==> src/rtl/timing_probe_pkg.sv <==
// Shared state encoding and default counter limits for timing_probe.
package timing_probe_pkg;

    typedef logic [1:0] state_t;

    localparam state_t IDLE   = 2'd0;
    localparam state_t MEAS   = 2'd1;
    localparam state_t LOCKED = 2'd2;

    localparam int HW_DEF = 12;
    localparam int VW_DEF = 11;

    localparam logic [HW_DEF-1:0] HMAX = '1;
    localparam logic [VW_DEF-1:0] VMAX = '1;

endpackage

==> src/rtl/timing_probe_sync_edge.sv <==
// Sync input register and leading-edge pulse; TIMING_PROBE_POLARITY_EN
// adds high/low phase comparison so the shorter phase is treated as active.
module sync_edge (
    input  logic clk_i,
    input  logic rst_i,
    input  logic x_i,
    output logic edge_o,
    output logic pol_o
);

    logic raw_q;
    logic s_q;
    logic s;

`ifdef TIMING_PROBE_POLARITY_EN
    localparam int CW = 24;
    localparam logic [CW-1:0] CMAX = '1;

    logic          raw_qq;
    logic          pol_q;
    logic [CW-1:0] hi_q;
    logic [CW-1:0] lo_q;

    // On each raw rising edge the last high run and the low run just
    // ended are complete; the longer one is the inactive level.
    always_ff @(posedge clk_i) begin
        if (rst_i) begin
            raw_qq <= 1'b0;
            pol_q  <= 1'b0;
            hi_q   <= '0;
            lo_q   <= '0;
        end else begin
            raw_qq <= raw_q;
            if (raw_q && !raw_qq) begin
                pol_q <= (hi_q > lo_q);
                hi_q  <= {{(CW-1){1'b0}}, 1'b1};
                lo_q  <= '0;
            end else if (raw_q) begin
                if (hi_q != CMAX) hi_q <= hi_q + 1'b1;
            end else begin
                if (lo_q != CMAX) lo_q <= lo_q + 1'b1;
            end
        end
    end

    assign s     = raw_q ^ pol_q;
    assign pol_o = pol_q;
`else
    assign s     = raw_q;
    assign pol_o = 1'b0;
`endif

    always_ff @(posedge clk_i) begin
        if (rst_i) begin
            raw_q <= 1'b0;
            s_q   <= 1'b0;
        end else begin
            raw_q <= x_i;
            s_q   <= s;
        end
    end

    assign edge_o = s & ~s_q;

endmodule

==> src/rtl/timing_probe.sv <==
// Measures video timing and reports width/total/height/lock.
// Optional sync polarity auto-detect: TIMING_PROBE_POLARITY_EN.
module timing_probe
    import timing_probe_pkg::*;
#(
    parameter int HW          = HW_DEF,
    parameter int VW          = VW_DEF,
    parameter int LOCK_FRAMES = 2
) (
    input  logic          clk_i,
    input  logic          rst_i,
    input  logic          hs_i,
    input  logic          vs_i,
    input  logic          de_i,
    output logic [HW-1:0] h_width_o,
    output logic [HW-1:0] h_total_o,
    output logic [VW-1:0] v_height_o,
    output logic [VW-1:0] v_total_o,
    output logic          locked_o,
    output logic          frame_o
);

    localparam int MW = $clog2(LOCK_FRAMES) + 1;
    localparam logic [HW-1:0] HSAT = '1;
    localparam logic [VW-1:0] VSAT = '1;

    logic          hs_e, vs_e, hs_pol, vs_pol, de_q;
    logic [HW-1:0] hcnt_q, hcnt_d, dcnt_q, dcnt_d;
    logic [VW-1:0] lines_q, lines_d, act_q, act_d;
    logic [HW-1:0] rw_q, rw_d, rt_q, rt_d;
    logic          rw_v_q, rw_v_d, rt_v_q, rt_v_d;
    logic          bad_q, bad_d;
    logic [HW-1:0] hw_q, ht_q;
    logic [VW-1:0] vh_q, vt_q;
    logic [1:0]    pol_q;
    logic          prev_ok_q, frame_q;
    logic [MW-1:0] match_q, match_d, match_n;
    state_t        state_q, state_d;
    logic          hsat, vsat, cons, same, latch;
    logic [HW-1:0] w_meas, t_meas;

    sync_edge u_hs (
        .clk_i  (clk_i),
        .rst_i  (rst_i),
        .x_i    (hs_i),
        .edge_o (hs_e),
        .pol_o  (hs_pol)
    );

    sync_edge u_vs (
        .clk_i  (clk_i),
        .rst_i  (rst_i),
        .x_i    (vs_i),
        .edge_o (vs_e),
        .pol_o  (vs_pol)
    );

    assign hsat   = (hcnt_q == HSAT);
    assign vsat   = (lines_q == VSAT);
    assign cons   = !(bad_q || hsat || vsat);
    assign w_meas = rw_v_q ? rw_q : '0;
    assign t_meas = rt_v_q ? rt_q : '0;
    assign same   = prev_ok_q && (w_meas == hw_q) && (t_meas == ht_q)
                 && (act_q == vh_q) && (lines_q == vt_q)
                 && ({hs_pol, vs_pol} == pol_q);

    always_comb begin
        hcnt_d  = hcnt_q;
        dcnt_d  = dcnt_q;
        lines_d = lines_q;
        act_d   = act_q;
        rw_d    = rw_q;
        rt_d    = rt_q;
        rw_v_d  = rw_v_q;
        rt_v_d  = rt_v_q;
        bad_d   = bad_q || hsat || vsat;
        if (hs_e) begin
            hcnt_d = {{(HW-1){1'b0}}, 1'b1};
            dcnt_d = {{(HW-1){1'b0}}, de_q};
        end else begin
            if (!hsat) hcnt_d = hcnt_q + 1'b1;
            if (de_q && dcnt_q != HSAT) dcnt_d = dcnt_q + 1'b1;
        end
        // A coincident HS belongs to the new frame, not the closing one.
        if (vs_e) begin
            lines_d = {{(VW-1){1'b0}}, hs_e};
            act_d   = '0;
            rw_v_d  = 1'b0;
            rt_v_d  = 1'b0;
            bad_d   = 1'b0;
        end else if (hs_e) begin
            if (!vsat) lines_d = lines_q + 1'b1;
            if (dcnt_q != '0 && act_q != VSAT) act_d = act_q + 1'b1;
            if (!rt_v_q) begin
                rt_d   = hcnt_q;
                rt_v_d = 1'b1;
            end else if (hcnt_q != rt_q) begin
                bad_d = 1'b1;
            end
            if (dcnt_q != '0) begin
                if (!rw_v_q) begin
                    rw_d   = dcnt_q;
                    rw_v_d = 1'b1;
                end else if (dcnt_q != rw_q) begin
                    bad_d = 1'b1;
                end
            end
        end
    end

    always_comb begin
        state_d = state_q;
        match_d = match_q;
        latch   = 1'b0;
        match_n = (cons && same) ? match_q + 1'b1 : '0;
        case (state_q)
            IDLE: begin
                if (vs_e) begin
                    state_d = MEAS;
                    match_d = '0;
                end
            end
            MEAS: begin
                if (vs_e) begin
                    latch   = 1'b1;
                    match_d = match_n;
                    if (cons && int'(match_n) >= LOCK_FRAMES - 1)
                        state_d = LOCKED;
                end
            end
            LOCKED: begin
                if (vs_e) begin
                    latch = 1'b1;
                    if (!(cons && same)) begin
                        state_d = MEAS;
                        match_d = '0;
                    end
                end
            end
            default: state_d = IDLE;
        endcase
        if (hsat) begin
            state_d = IDLE;
            match_d = '0;
            latch   = 1'b0;
        end
    end

    always_ff @(posedge clk_i) begin
        if (rst_i) begin
            de_q      <= 1'b0;
            hcnt_q    <= '0;
            dcnt_q    <= '0;
            lines_q   <= '0;
            act_q     <= '0;
            rw_q      <= '0;
            rt_q      <= '0;
            rw_v_q    <= 1'b0;
            rt_v_q    <= 1'b0;
            bad_q     <= 1'b0;
            hw_q      <= '0;
            ht_q      <= '0;
            vh_q      <= '0;
            vt_q      <= '0;
            pol_q     <= '0;
            prev_ok_q <= 1'b0;
            frame_q   <= 1'b0;
            match_q   <= '0;
            state_q   <= IDLE;
        end else begin
            de_q    <= de_i;
            hcnt_q  <= hcnt_d;
            dcnt_q  <= dcnt_d;
            lines_q <= lines_d;
            act_q   <= act_d;
            rw_q    <= rw_d;
            rt_q    <= rt_d;
            rw_v_q  <= rw_v_d;
            rt_v_q  <= rt_v_d;
            bad_q   <= bad_d;
            frame_q <= latch;
            match_q <= match_d;
            state_q <= state_d;
            if (latch) begin
                hw_q      <= w_meas;
                ht_q      <= t_meas;
                vh_q      <= act_q;
                vt_q      <= lines_q;
                pol_q     <= {hs_pol, vs_pol};
                prev_ok_q <= cons;
            end else if (hsat) begin
                prev_ok_q <= 1'b0;
            end
        end
    end

    assign h_width_o  = hw_q;
    assign h_total_o  = ht_q;
    assign v_height_o = vh_q;
    assign v_total_o  = vt_q;
    assign locked_o   = (state_q == LOCKED);
    assign frame_o    = frame_q;

endmodule

==> config.mk <==
export PLATFORM = ihp-sg13g2
export DESIGN_NAME = timing_probe
export DESIGN_NICKNAME = d
export VERILOG_FILES = /design/src/rtl/timing_probe_pkg.sv /design/src/rtl/timing_probe_sync_edge.sv /design/src/rtl/timing_probe.sv
export SDC_FILE = /design/constraint.sdc
export NUM_CORES = 1
export LEC_CHECK = 0
export BUFFER_PORTS_ARGS = -buffer_cell sg13g2_buf_2
export CORE_ASPECT_RATIO = 1.5
export CORE_MARGIN = 24
export CORE_UTILIZATION = 49
export DETAILED_ROUTE_END_ITERATION = 7
export PLACE_DENSITY = 0.7
export SYNTH_ARGS = -nofsm -noshare
export SYNTH_HDL_FRONTEND = slang
export SYNTH_SLANG_ARGS = --single-unit
==> constraint.sdc <==
create_clock -name clk_i -period 1.9 [get_ports clk_i]
set_clock_uncertainty 0.15 [all_clocks]
set_input_delay 0.19 -clock clk_i [delete_from_list [all_inputs] [get_ports clk_i]]
set_output_delay 0.19 -clock clk_i [all_outputs]
set_load 0.01 [all_outputs]
==> ihp-sg13g2_excerpts/config.mk <==
# Excerpt of ihp-sg13g2/config.mk
# A value set with ?= is a default, which the design's own settings replace.
export DONT_USE_CELLS += \
sg13g2_lgcp_1 \
sg13g2_sighold \
sg13g2_slgcp_1 \
sg13g2_dfrbp_2
export CORE_MARGIN ?= 17.5
export PLACE_DENSITY ?= 0.65
export MIN_ROUTING_LAYER    ?= Metal2
export MAX_ROUTING_LAYER    ?= Metal5
==> ihp-sg13g2_excerpts/tech.lef <==
# Excerpt of ihp-sg13g2/lef/sg13g2_tech.lef
LAYER Metal1
  TYPE ROUTING ;
  DIRECTION HORIZONTAL ;
  PITCH 0.42 ;
  WIDTH 0.16 ;
END Metal1
LAYER Metal2
  TYPE ROUTING ;
  DIRECTION VERTICAL ;
  PITCH 0.48 ;
  WIDTH 0.20 ;
END Metal2
LAYER Metal3
  TYPE ROUTING ;
  DIRECTION HORIZONTAL ;
  PITCH 0.42 ;
  WIDTH 0.20 ;
END Metal3
LAYER Metal4
  TYPE ROUTING ;
  DIRECTION VERTICAL ;
  PITCH 0.48 ;
  WIDTH 0.20 ;
END Metal4
LAYER Metal5
  TYPE ROUTING ;
  DIRECTION HORIZONTAL ;
  PITCH 0.42 ;
  WIDTH 0.20 ;
END Metal5
# Excerpt of ihp-sg13g2/lef/sg13g2_stdcell.lef
SITE CoreSite
  CLASS CORE ;
  SIZE 0.48 BY 3.78 ;
END CoreSite
==> ihp-sg13g2_excerpts/setRC.tcl <==
# Excerpt of ihp-sg13g2/setRC.tcl
# Resistance in kohm and capacitance in pF, per um of wire. Final timing uses extracted values instead.
set_layer_rc -layer Metal2 -resistance 2.53519E-03 -capacitance 1.69121E-04
set_layer_rc -layer Metal3 -resistance 1.54329E-03 -capacitance 1.82832E-04
set_layer_rc -layer Metal4 -resistance 6.31424E-04 -capacitance 1.66454E-04
set_layer_rc -layer Metal5 -resistance 6.84051E-04 -capacitance 8.57431E-05
set_wire_rc -signal -resistance 2.07259E-03 -capacitance 1.73072E-04
set_wire_rc -clock -resistance 2.48603E-03 -capacitance 1.44812E-04
==> ihp-sg13g2_excerpts/cells.lib <==
/* Excerpt of the cell library that the flow read, with its values unchanged. Cells: for some kinds
   of gate, the type with the most total area after synthesis (run 1). Some cells of the worst setup
   path after layout (run 1) are included. Delay tables are given for some arcs of that path, cut to
   the rows and columns near its slews and loads. Of an arc's conditions, only those that set its
   delay on the path are kept. Other cells, attributes and tables are omitted. */
/* ihp-sg13g2/lib/sg13g2_stdcell_typ_1p20V_25C.lib */
library (sg13g2_stdcell_typ_1p20V_25C) {
  delay_model : table_lookup;
  capacitive_load_unit (1,pf);
  leakage_power_unit : "1pW";
  time_unit : "1ns";
  voltage_unit : "1V";
  nom_temperature : 25;
  nom_voltage : 1.2;
  operating_conditions (sg13g2_stdcell_typ_1p20V_25C) {
    process : 1;
    temperature : 25;
    voltage : 1.2;
  }
  lu_table_template (TIMING_DELAY_7x7ds1) {
    variable_1 : input_net_transition;
    variable_2 : total_output_net_capacitance;
  }
  cell (sg13g2_a21oi_2) {
    area : 14.5152;
    cell_leakage_power : 228.946;
    pin (Y) {
      direction : "output";
      function : "!((A1*A2)+B1)";
      max_capacitance : 0.6;
    }
    pin (A1) {
      direction : "input";
      capacitance : 0.00581304;
    }
    pin (A2) {
      direction : "input";
      capacitance : 0.00608028;
    }
    pin (B1) {
      direction : "input";
      capacitance : 0.00564011;
    }
  }
  cell (sg13g2_a221oi_1) {
    area : 14.5152;
    pin (Y) {
      direction : "output";
      function : "!((A1*A2)+(B1*B2)+C1)";
      max_capacitance : 0.3;
      timing () {
        related_pin : "A2";
        timing_sense : negative_unate;
        timing_type : combinational;
        when : "(A1 * !B1 * !B2 * !C1)";
        cell_fall (TIMING_DELAY_7x7ds1) {
          index_1 ("0.0966, 0.174");
          index_2 ("0.001, 0.0234, 0.039");
          values ( \
            "0.0883934, 0.192661, 0.25844", \
            "0.112074, 0.226075, 0.293782" \
          );
        }
      }
    }
    pin (A1) {
      direction : "input";
      capacitance : 0.00296655;
    }
    pin (A2) {
      direction : "input";
      capacitance : 0.00300247;
    }
    pin (B1) {
      direction : "input";
      capacitance : 0.00292453;
    }
    pin (B2) {
      direction : "input";
      capacitance : 0.00302059;
    }
    pin (C1) {
      direction : "input";
      capacitance : 0.0028559;
    }
  }
  cell (sg13g2_buf_2) {
    area : 9.072;
    pin (X) {
      direction : "output";
      function : "A";
      max_capacitance : 0.6;
      timing () {
        related_pin : "A";
        timing_sense : positive_unate;
        timing_type : combinational;
        cell_fall (TIMING_DELAY_7x7ds1) {
          index_1 ("0.0966, 0.174");
          index_2 ("0.001, 0.0468");
          values ( \
            "0.0973287, 0.160149", \
            "0.121182, 0.185907" \
          );
        }
      }
    }
    pin (A) {
      direction : "input";
      capacitance : 0.00261926;
    }
  }
  cell (sg13g2_dfrbpq_1) {
    area : 48.9888;
    cell_leakage_power : 510.516;
    pin (Q) {
      direction : "output";
      function : "IQ";
      max_capacitance : 0.3;
      timing () {
        related_pin : "CLK";
        timing_sense : non_unate;
        timing_type : rising_edge;
        cell_rise (TIMING_DELAY_7x7ds1) {
          index_1 ("0.0186, 0.0966, 0.174");
          index_2 ("0.0234, 0.039");
          values ( \
            "0.221556, 0.264872", \
            "0.259702, 0.303134", \
            "0.28525, 0.328671" \
          );
        }
      }
    }
    pin (CLK) {
      direction : "input";
      capacitance : 0.00276968;
    }
    pin (D) {
      direction : "input";
      capacitance : 0.00141962;
    }
    pin (RESET_B) {
      direction : "input";
      capacitance : 0.00508666;
    }
    ff (IQ,IQN) {
      clear : "RESET_B'";
      clocked_on : "CLK";
      next_state : "D";
    }
  }
  cell (sg13g2_nand4_1) {
    area : 10.8864;
    pin (Y) {
      direction : "output";
      function : "!(A*B*C*D)";
      max_capacitance : 0.3;
      timing () {
        related_pin : "B";
        timing_sense : negative_unate;
        timing_type : combinational;
        cell_fall (TIMING_DELAY_7x7ds1) {
          index_1 ("0.0966, 0.174, 0.3294");
          index_2 ("0.001, 0.0234, 0.039");
          values ( \
            "0.0971045, 0.281225, 0.404159", \
            "0.115536, 0.311595, 0.435433", \
            "0.142168, 0.366828, 0.495835" \
          );
        }
      }
    }
    pin (A) {
      direction : "input";
      capacitance : 0.00287103;
    }
    pin (B) {
      direction : "input";
      capacitance : 0.00301034;
    }
    pin (C) {
      direction : "input";
      capacitance : 0.00302907;
    }
    pin (D) {
      direction : "input";
      capacitance : 0.00299934;
    }
  }
  cell (sg13g2_xor2_1) {
    area : 14.5152;
    cell_leakage_power : 184.817;
    pin (X) {
      direction : "output";
      function : "(A^B)";
      max_capacitance : 0.3;
    }
    pin (A) {
      direction : "input";
      capacitance : 0.00574527;
    }
    pin (B) {
      direction : "input";
      capacitance : 0.00513561;
    }
  }
}
---- Use of the excerpt's cells after synthesis (run 1) ----
cells by type
  cell type         count  area (sq um)
  dfrbpq_1          130    6368.5
  xor2_1            54     783.8
  a21oi_2           46     667.7
  nand4_1           19     206.8
  buf_2             10     90.7
  a221oi_1          5      72.6
  other types (30)  516    5078.2
  total             780    13268.4

---- Worst setup path after layout (run 1), arc by arc ----
With extracted wires. A load is pins plus wire; the timer also models wire resistance, so a delay can differ from the table's value at that load.
start of the path
  path kind ............................... register to register
  launch clock arrival .................... 0.3606 ns
arcs
  cell type  arc     edges       wire delay to the input (ns)  input slew (ns)  fanout  load (pF)  cell delay (ns)  output arrival (ns)
  dfrbpq_1   CLK->Q  rise->rise  0.0000                        0.0240           7       0.0348     0.2553           0.6158
  buf_1      A->X    rise->rise  0.0003                        0.1462           8       0.0359     0.1975           0.8137
  inv_1      A->Y    rise->fall  0.0003                        0.1520           3       0.0206     0.1304           0.9444
  nor4_1     C->Y    fall->rise  0.0001                        0.1036           1       0.0041     0.1605           1.1050
  a221oi_1   A2->Y   rise->fall  0.0000                        0.1378           1       0.0090     0.1399           1.2449
  nor4_1     C->Y    fall->rise  0.0001                        0.1129           2       0.0092     0.2247           1.4697
  nand4_1    B->Y    rise->fall  0.0001                        0.2134           1       0.0040     0.1497           1.6196
  buf_2      A->X    fall->fall  0.0000                        0.1124           3       0.0155     0.1221           1.7417
  o21ai_1    A1->Y   fall->rise  0.0003                        0.0382           1       0.0033     0.0902           1.8321
at the end point
  arrival ................................. 1.8322 ns
  required time ........................... 1.9794 ns
  setup slack ............................. 0.1473 ns

==> results.sh, run 1 <==
export IMPL_slew_viol_final=0
export IMPL_clock_sinks=130
export IMPL_layout_setup_ws_ns=0.147
export IMPL_place_ws_ns=0.132
export IMPL_clock_latency_ns=0.37
export IMPL_initial_core_util=0.504
export IMPL_cts_clk_slew_worst_paths_ns=0.02
export IMPL_drc=0
export IMPL_critPathKind="reg -> reg"
export IMPL_critPathBufInv=3
export IMPL_cts_max_path_buffers=3
export IMPL_crit_arrival_ns=1.83
export IMPL_reg2regPathDepth=8
export IMPL_wire_per_inst_microns=25.3
export IMPL_row_count=52
export IMPL_powerDensity_nw_per_um2=465
export IMPL_drive_gt1_frac=0.210
export IMPL_cp_slowest_cell="dfrbpq_1"
export IMPL_cap_violations=0
export IMPL_fp_dieW_microns=182
export IMPL_drv_fanout=1
export IMPL_final_area_sq_um=16000
export IMPL_nFillCells=1383
export IMPL_cpMostUsedCell="nor4_1"
export IMPL_gp_congestion=0.478
export IMPL_first_pass_iters=7
export IMPL_whs_path_depth=2
export IMPL_synthDistinctLibCells=36
export IMPL_cp_cell_sequence="buf_1 -> inv_1 -> nor4_1 -> a221oi_1 -> nor4_1 -> nand4_1 -> buf_2 -> o21ai_1"
export IMPL_vias=5688
export IMPL_cts_made_buffers=49
export IMPL_port_buffers=52
export IMPL_overflow=0
export IMPL_cp_num_cells=8
export IMPL_min_path_type="reg -> reg"
export IMPL_ys_flop_type="dfrbpq_1"
export IMPL_core_area_sq_um=26300
export IMPL_tap_cells=0
export IMPL_setup_viol=0
export IMPL_ioPinCount=53
export IMPL_dr_first_iter_drc_count=339
export IMPL_fin_nets=1019
export IMPL_die_y_microns=250
export IMPL_cp_max_fo=8
export IMPL_htreeDepth=5
export IMPL_die_area_sq_um=45500
export IMPL_cp_start_kind="flop"
export IMPL_fin_crit_ns=1.75
export IMPL_outcome="finished with violations"
export IMPL_drt_wl_total_microns=25600
export IMPL_dp_hpwl_microns=19600
export IMPL_p_leak_nw=738
export IMPL_endpoint_kind="flop"
export IMPL_num_antenna_cells=0
export IMPL_fin_tns_setup_ns=0
export IMPL_placed_cell_area_sq_um=14400
export IMPL_rsz0062_at_grt="false"
export IMPL_ant_nets=0
export IMPL_hold_slack_ns=0.166
export IMPL_cp_required_ns=1.98
export IMPL_area_growth_pct=20.7
export IMPL_ys_warnings_count=1
export IMPL_period_share=0.922
export IMPL_cpPeakStageDelay_ns=0.26
export IMPL_grt_max_degree=17
export IMPL_ys_seq_elements=130
export IMPL_cts_tree="built"
export IMPL_first_global_vias=5680
export IMPL_ys_seq_area_frac=0.480
export IMPL_antenna_found_initial=0
export IMPL_syn_area_sq_um=13300
export IMPL_violations="max-fanout violations"
export IMPL_tightest_slew_ns=0.345
export IMPL_root_buffer="buf_8"
export IMPL_ir_drop_v=0.00896
export IMPL_syn_area_per_cell_sq_um=17.0
export IMPL_relSlewSlack=0.862
export IMPL_critPathTopFamily="simple AND/OR/NAND/NOR gates"
export IMPL_power_total_mw=7.44
export IMPL_routed_via_density=5.61
export IMPL_netlist_instances=780
export IMPL_hold_viol=0
export IMPL_grt_pass1_wl_microns=40200
export IMPL_grt_usage=0.0780
export IMPL_fmax_mhz=571
-- worst paths after layout --
kind | slack (ns) | end | startpoint
worst min register to register | 0.17 | v_total_o[6]$_SDFFE_PP0P_ | v_total_o[6]$_SDFFE_PP0P_
worst max register to register | 0.15 | match_q[0]$_SDFFE_PP0P_ | rt_v_q$_SDFFE_PP0P_
worst max-delay path | 0.15 | match_q[0]$_SDFFE_PP0P_ | rt_v_q$_SDFFE_PP0P_
worst min-delay path | 0.17 | v_total_o[6]$_SDFFE_PP0P_ | v_total_o[6]$_SDFFE_PP0P_
-- registers in the layout (all words and copies together) (netlist names), 2 cells and up --
| register | count |
|---|---|
| dcnt_q | 12 |
| h_total_o | 12 |
| h_width_o | 12 |
| hcnt_q | 12 |
| rt_q | 12 |
| rw_q | 12 |
| act_q | 11 |
| lines_q | 11 |
| v_height_o | 11 |
| v_total_o | 11 |
| match_q | 2 |
| state_q | 2 |
-- metrics by stage --
stage               cells  utilization
floorplan             909            -
global placement      956        0.547
finish               1014        0.608
CTS                  1011        0.607
detailed placement    956        0.547
global route         1014        0.608
-- cells in the mapped netlist, types with 10 or more instances --
library cell,instances,area share
nor4_1,18,0.015
mux2_1,12,0.016
nor2b_1,31,0.021
xor2_1,54,0.059
inv_1,23,0.0094
buf_2,10,0.0068
nand2_1,75,0.041
o21ai_1,17,0.012
nand4_1,19,0.016
nand2b_1,11,0.0075
nor3_1,18,0.012
a21oi_2,46,0.050
a21oi_1,39,0.027
dfrbpq_1,130,0.48
and2_1,10,0.0068
nand2_2,46,0.038
nor2_1,55,0.030
xnor2_1,26,0.028
buf_1,40,0.022
nand3_1,37,0.025
-- cell usage in the layout (no fill, tap or decap) --
master,Yosys,layout
xor2_1,54,54
mux2_1,12,12
inv_1,23,25
nor2b_2,1,1
nand3_1,37,37
nor4_1,18,18
and2_1,10,10
or2_1,9,9
nand2_2,46,46
a21o_1,4,4
and3_1,6,6
dfrbpq_1,130,130
nand3b_1,2,2
or4_1,2,2
nand2b_1,11,11
tiehi,1,130
nor4_2,1,1
or2_2,5,5
nor3_1,18,18
and4_1,5,5
nor2b_1,31,31
a221oi_1,5,5
nor2_2,0,1
buf_4,1,2
or3_1,2,2
a22oi_1,8,8
nand4_1,19,19
nor2_1,55,54
buf_16,6,16
a21oi_2,46,46
buf_1,40,48
buf_8,5,38
xnor2_1,26,26
nand2_1,75,75
dlygate4sd3_1,0,4
a21oi_1,39,39
o21ai_1,17,17
buf_2,10,57
-- metal layers --
layer   wire length, microns  global-route usage  share of wire
Metal5                    51                   0         0.0020
Metal4                  1370             0.00227          0.053
Metal3                  9520               0.104           0.37
Metal2                 14700               0.220           0.57
-- worst min-delay path, cell delays in order (launching register included) --
cell and delay, ns:
dfrbpq_1 0.19, nand2_2 0.04, a21oi_2 0.05
-- layout make-up --
type                    count  area [sq um]  share of cell area
flip-flops and latches    130          6370               0.398
multi-input cells         564          5990               0.374
clock buffers              49          1500              0.0939
repair buffers            116          1080              0.0673
tie cells                 130           943              0.0589
inverters                  23           125             0.00782
clock inverters             2          10.9            0.000680
-- kinds of logic (layout without fill, tap and decap cells) --
family	count (synthesis)	after routing	share of synthesized area
flops	130	130	0.480
buf+inv	85	190	0.0686
simple gates	353	353	0.242
mux	12	12	0.0164
xor+xnor	80	80	0.0875
other cells	1	130	0.000547
compound gates	119	119	0.104
-- power by group --
part	switching (mW)	internal, mW	total (mW)
clock network	1.01	2.49	3.50
registers	0.0155	3.73	3.75
logic	0.134	0.0567	0.191
-- timing repair --
action | in CTS | in global routing
hold buffers | 4 | 0
endpoints found under the setup margin | 0 | 8
resized for setup | 0 | 1
setup buffers | 0 | 3
hold endpoints to repair | 5 | 0
Note: power is estimated with default switching activity, not from simulation.
==> inputs of run 2 (changes only) <==
CTS_BUF_LIST = sg13g2_buf_16   (was unset)
RECOVER_POWER = 100   (was unset)
==> results.sh, run 2 (synthesized netlist as in run 1, its figures left out) <==
export IMPL_outcome="finished with violations"
export IMPL_violations="max-fanout violations"
export IMPL_dp_hpwl_microns=19600
export IMPL_die_area_sq_um=45500
export IMPL_r2r_start="rt_v_q$_SDFFE_PP0P_"
export IMPL_cp_cell_sequence="buf_1 -> inv_1 -> nor4_1 -> a221oi_1 -> nor4_1 -> nand4_1 -> buf_1 -> o21ai_1"
export IMPL_overflow=0
export IMPL_relSlewSlack=0.860
export IMPL_fin_util=0.626
export IMPL_ant_nets=0
export IMPL_cts_made_buffers=49
export IMPL_cap_violations=0
export IMPL_root_buffer="buf_16"
export IMPL_wl_metal2_microns=15400
export IMPL_critPathKind="reg -> reg"
export IMPL_period_share=0.921
export IMPL_cp_start_kind="flop"
export IMPL_fin_nets=1017
export IMPL_drt_wl_total_microns=26100
export IMPL_vias=5716
export IMPL_rsz0062_at_grt="false"
export IMPL_first_pass_iters=4
export IMPL_ir_drop_v=0.0107
export IMPL_cts_clk_slew_worst_paths_ns=0.02
export IMPL_cp_slowest_cell="dfrbpq_1"
export IMPL_first_global_vias=5734
export IMPL_p_leak_nw=722
export IMPL_min_delay_start="v_total_o[1]$_SDFFE_PP0P_"
export IMPL_fp_dieW_microns=182
export IMPL_wl_metal3_microns=9680
export IMPL_cpPeakStageDelay_ns=0.25
export IMPL_row_count=52
export IMPL_clock_sinks=130
export IMPL_instances_no_fill=1012
export IMPL_setup_viol=0
export IMPL_critPathLaunch="rt_v_q$_SDFFE_PP0P_"
export IMPL_htreeDepth=5
export IMPL_hold_slack_ns=0.167
export IMPL_grt_pass1_wl_microns=40900
export IMPL_cp_required_ns=1.90
export IMPL_layout_setup_ws_ns=0.151
export IMPL_hold_viol=0
export IMPL_fin_tns_setup_ns=0
export IMPL_dr_first_iter_drc_count=357
export IMPL_min_path_type="reg -> reg"
export IMPL_wire_per_inst_microns=25.7
export IMPL_ioPinCount=53
export IMPL_port_buffers=52
export IMPL_cp_max_fo=8
export IMPL_crit_arrival_ns=1.75
export IMPL_endpoint_kind="flop"
export IMPL_clock_latency_ns=0.29
export IMPL_grt_usage=0.0793
export IMPL_fmax_mhz=572
export IMPL_die_y_microns=250
export IMPL_dp_cells=956
export IMPL_slew_viol_final=0
export IMPL_critPathTopFamily="simple AND/OR/NAND/NOR gates"
export IMPL_gp_congestion=0.478
export IMPL_tap_cells=0
export IMPL_routed_wl_metal4_microns=1020
export IMPL_tightest_slew_ns=0.351
export IMPL_core_area_sq_um=26300
export IMPL_place_ws_ns=0.132
export IMPL_drc=0
export IMPL_initial_core_util=0.504
export IMPL_antenna_found_initial=0
export IMPL_powerDensity_nw_per_um2=540
export IMPL_routed_via_density=5.65
export IMPL_cts_tree="built"
export IMPL_critPathBufInv=3
export IMPL_cts_max_path_buffers=3
export IMPL_fin_crit_ns=1.75
export IMPL_drive_gt1_frac=0.128
export IMPL_area_growth_pct=24.1
export IMPL_drv_fanout=1
export IMPL_grt_max_degree=17
export IMPL_num_antenna_cells=0
export IMPL_final_cell_mix="130 x dfrbpq_1, 130 x tiehi, 97 x buf_1"
[run 2: changes by cell type in the layout (fill, tap and decap cells not counted), sizes merged]
cell  change
buf       -2
[run 2: area by class of cell]
| type | instances | area (sq um) |
|---|---|---|
| clock inverters | 2 | 10.9 |
| inverters | 23 | 125 |
| repair buffers | 114 | 956 |
| flip-flops and latches | 130 | 6370 |
| multi-input cells | 564 | 5840 |
| clock buffers | 49 | 2220 |
| tie cells | 130 | 943 |
| fillers | 1358 | 9860 |
[run 2: worst paths after layout]
kind / to / slack [ns] / depth (start not counted)
worst max-delay path: match_q[0]$_SDFFE_PP0P_ / 0.15 / 8
worst min-delay path: v_total_o[1]$_SDFFE_PP0P_ / 0.17 / 2
worst max register to register: match_q[0]$_SDFFE_PP0P_ / 0.15 / 8
worst min register to register: v_total_o[1]$_SDFFE_PP0P_ / 0.17 / 2
[run 2: through the flow]
stage,instance area [sq um],power [mW]
detailed placement,14400,3.96
floorplan,14200,3.92
global route,16500,9.09
finish,16500,8.89
CTS,16700,8.91
global placement,14400,3.96
[run 2: metal layers]
metal   global-route usage  vias up  share of wire
Metal5                   0        -              0
Metal1                   -     3055              -
Metal2               0.224     2529           0.59
Metal4             0.00287        0          0.039
Metal3               0.105      132           0.37
[run 2: worst register-to-register path, stage delays in order (launching register included)]
cell	delay (ns)
dfrbpq_1	0.25
buf_1	0.20
inv_1	0.14
nor4_1	0.16
a221oi_1	0.14
nor4_1	0.22
nand4_1	0.14
buf_1	0.12
o21ai_1	0.10
[run 2: timing repair]
action | CTS | global route
hold buffers | 4 | 0
endpoints found under the hold margin | 5 | 0
endpoints found under the setup margin | 0 | 6
setup buffers | 0 | 1
resized for setup | 0 | 2
[run 2: power by group]
| group | switching, mW | total (mW) | internal, mW |
|---|---|---|---|
| clock | 1.22 | 4.95 | 3.73 |
| sequential | 0.0152 | 3.75 | 3.74 |
| combinational | 0.133 | 0.188 | 0.0551 |
==> inputs of run 3 (changes only) <==
CORE_ASPECT_RATIO = 0.9   (was 1.5)
==> results.sh, run 3 (synthesized netlist as in run 1, its figures left out) <==
export IMPL_first_pass_iters=4
export IMPL_ff2ff_setup_slack_ns=0.14
export IMPL_root_buffer="buf_16"
export IMPL_critPathKind="reg -> reg"
export IMPL_r2r_start="hcnt_q[5]$_SDFFE_PP0N_"
export IMPL_dp_cells=965
export IMPL_initial_core_util=0.506
export IMPL_power_frac_seq=0.422
export IMPL_port_buffers=52
export IMPL_period_share=0.925
export IMPL_instances_no_fill=1020
export IMPL_cts_tree="built"
export IMPL_reg2regPathDepth=8
export IMPL_fmax_mhz=569
export IMPL_antenna_found_initial=0
export IMPL_tap_cells=0
export IMPL_endpoint="v_height_o[3]$_SDFFE_PP0P_"
export IMPL_final_cell_mix="130 x dfrbpq_1, 130 x tiehi, 109 x buf_1"
export IMPL_crit_arrival_ns=1.77
export IMPL_cp_required_ns=1.91
export IMPL_power_total_mw=8.89
export IMPL_routed_via_density=5.53
export IMPL_clock_sinks=130
export IMPL_fp_dieW_microns=221
export IMPL_overflow=0
export IMPL_ir_drop_v=0.00856
export IMPL_min_path_type="reg -> reg"
export IMPL_fin_crit_ns=1.76
export IMPL_cp_start_kind="flop"
export IMPL_final_area_sq_um=16500
export IMPL_grt_usage=0.0781
export IMPL_nFillCells=1358
export IMPL_cp_max_fo=8
export IMPL_cts_made_buffers=49
export IMPL_switchingPower_mw=1.37
export IMPL_outcome="finished with violations"
export IMPL_p_int_mw=7.52
export IMPL_drive_gt1_frac=0.128
export IMPL_cts_max_path_buffers=3
export IMPL_slew_viol_final=0
export IMPL_p_leak_nw=709
export IMPL_gp_congestion=0.486
export IMPL_swShare=0.154
export IMPL_endpoint_kind="flop"
export IMPL_clock_latency_ns=0.29
export IMPL_num_antenna_cells=0
export IMPL_tightest_slew_ns=0.380
export IMPL_cap_violations=0
export IMPL_die_area_sq_um=45200
export IMPL_place_ws_ns=0.191
export IMPL_hold_viol=0
export IMPL_pwr_share_comb=0.021
export IMPL_r2r_end="v_height_o[3]$_SDFFE_PP0P_"
export IMPL_grt_pass1_wl_microns=40500
export IMPL_die_y_microns=204
export IMPL_drc=0
export IMPL_core_area_sq_um=26200
export IMPL_ioPinCount=53
export IMPL_dr_first_iter_drc_count=293
export IMPL_rsz0062_at_grt="false"
export IMPL_ctsResizeCount=0
export IMPL_area_growth_pct=24.4
export IMPL_setup_viol=0
export IMPL_fin_util=0.630
export IMPL_cts_clk_slew_worst_paths_ns=0.02
export IMPL_hold_slack_ns=0.151
export IMPL_dp_hpwl_microns=19400
export IMPL_placed_cell_area_sq_um=14400
export IMPL_drt_wl_total_microns=25500
export IMPL_vias=5640
export IMPL_wire_per_inst_microns=25.0
export IMPL_row_count=40
export IMPL_drv_fanout=1
export IMPL_fin_tns_setup_ns=0
export IMPL_fin_nets=1025
export IMPL_power_frac_clock=0.557
export IMPL_whs_path_depth=1
export IMPL_layout_setup_ws_ns=0.142
export IMPL_grt_max_degree=17
export IMPL_first_global_vias=6041
export IMPL_critPathLaunch="hcnt_q[5]$_SDFFE_PP0N_"
export IMPL_relSlewSlack=0.848
export IMPL_violations="max-fanout violations"
export IMPL_ant_nets=0
export IMPL_htreeDepth=5
export IMPL_powerDensity_nw_per_um2=538
run 3: cell types whose count changed in the layout (fill, tap and decap cells not counted), moves of 2 or more:
| cell | previous run | this run |
|---|---|---|
| buf_1 | 97 | 109 |
| a21oi_1 | 55 | 45 |
| a21oi_2 | 30 | 40 |
| nand2_1 | 90 | 94 |
| nand2_2 | 31 | 27 |
| buf_8 | 4 | 2 |
run 3: power groups by stage:
| stage | clock network (mW) | registers [mW] | logic, mW |
|---|---|---|---|
| floorplan | 0 | 3.77 | 0.150 |
| global placement | 0 | 3.78 | 0.179 |
| detailed placement | 0 | 3.78 | 0.179 |
| CTS | 4.99 | 3.75 | 0.186 |
| global route | 5.14 | 3.75 | 0.211 |
| finish | 4.95 | 3.75 | 0.186 |
run 3: worst min path at each step:
stage | endpoint | start | slack, ns
final | u_vs.s_q$_SDFF_PP0_ | u_vs.raw_q$_SDFF_PP0_ | 0.15
after global routing | u_vs.s_q$_SDFF_PP0_ | u_vs.raw_q$_SDFF_PP0_ | 0.16
after CTS | u_vs.s_q$_SDFF_PP0_ | u_vs.raw_q$_SDFF_PP0_ | 0.15
after detailed placement | u_vs.s_q$_SDFF_PP0_ | u_vs.raw_q$_SDFF_PP0_ | 0.14
after global placement | u_vs.s_q$_SDFF_PP0_ | u_vs.raw_q$_SDFF_PP0_ | 0.14
after floorplan | u_vs.s_q$_SDFF_PP0_ | u_vs.raw_q$_SDFF_PP0_ | 0.12
run 3: final cells by class:
cell class | count | area [sq um] | area share
Tie cell | 130 | 943 | 0.0571
Timing Repair Buffer | 122 | 973 | 0.0589
Multi-Input combinational cell | 564 | 5870 | 0.355
Clock inverter | 2 | 10.9 | 0.000659
Sequential cell | 130 | 6370 | 0.386
Clock buffer | 49 | 2220 | 0.135
Inverter | 23 | 125 | 0.00758
run 3: critical path, cell delays in order (launching register included):
cell and delay [ns]:
dfrbpq_1 0.24, nand4_1 0.22, nor4_1 0.22, and2_1 0.19, nor2_1 0.15, buf_4 0.15
buf_1 0.16, nand2_1 0.09, a21oi_2 0.06
run 3: what timing repair did:
item                                    CTS  global route
hold endpoints to repair                  5             0
hold buffers                              4             0
endpoints found under the setup margin    0             0
setup buffers                             0             0
run 3: routing by layer:
layer,up-vias,track usage,wire [microns]
Metal1,3068,-,-
Metal2,2487,0.177,12800
Metal3,79,0.136,12200
Metal4,6,0.00135,386
Metal5,-,0.00186,158
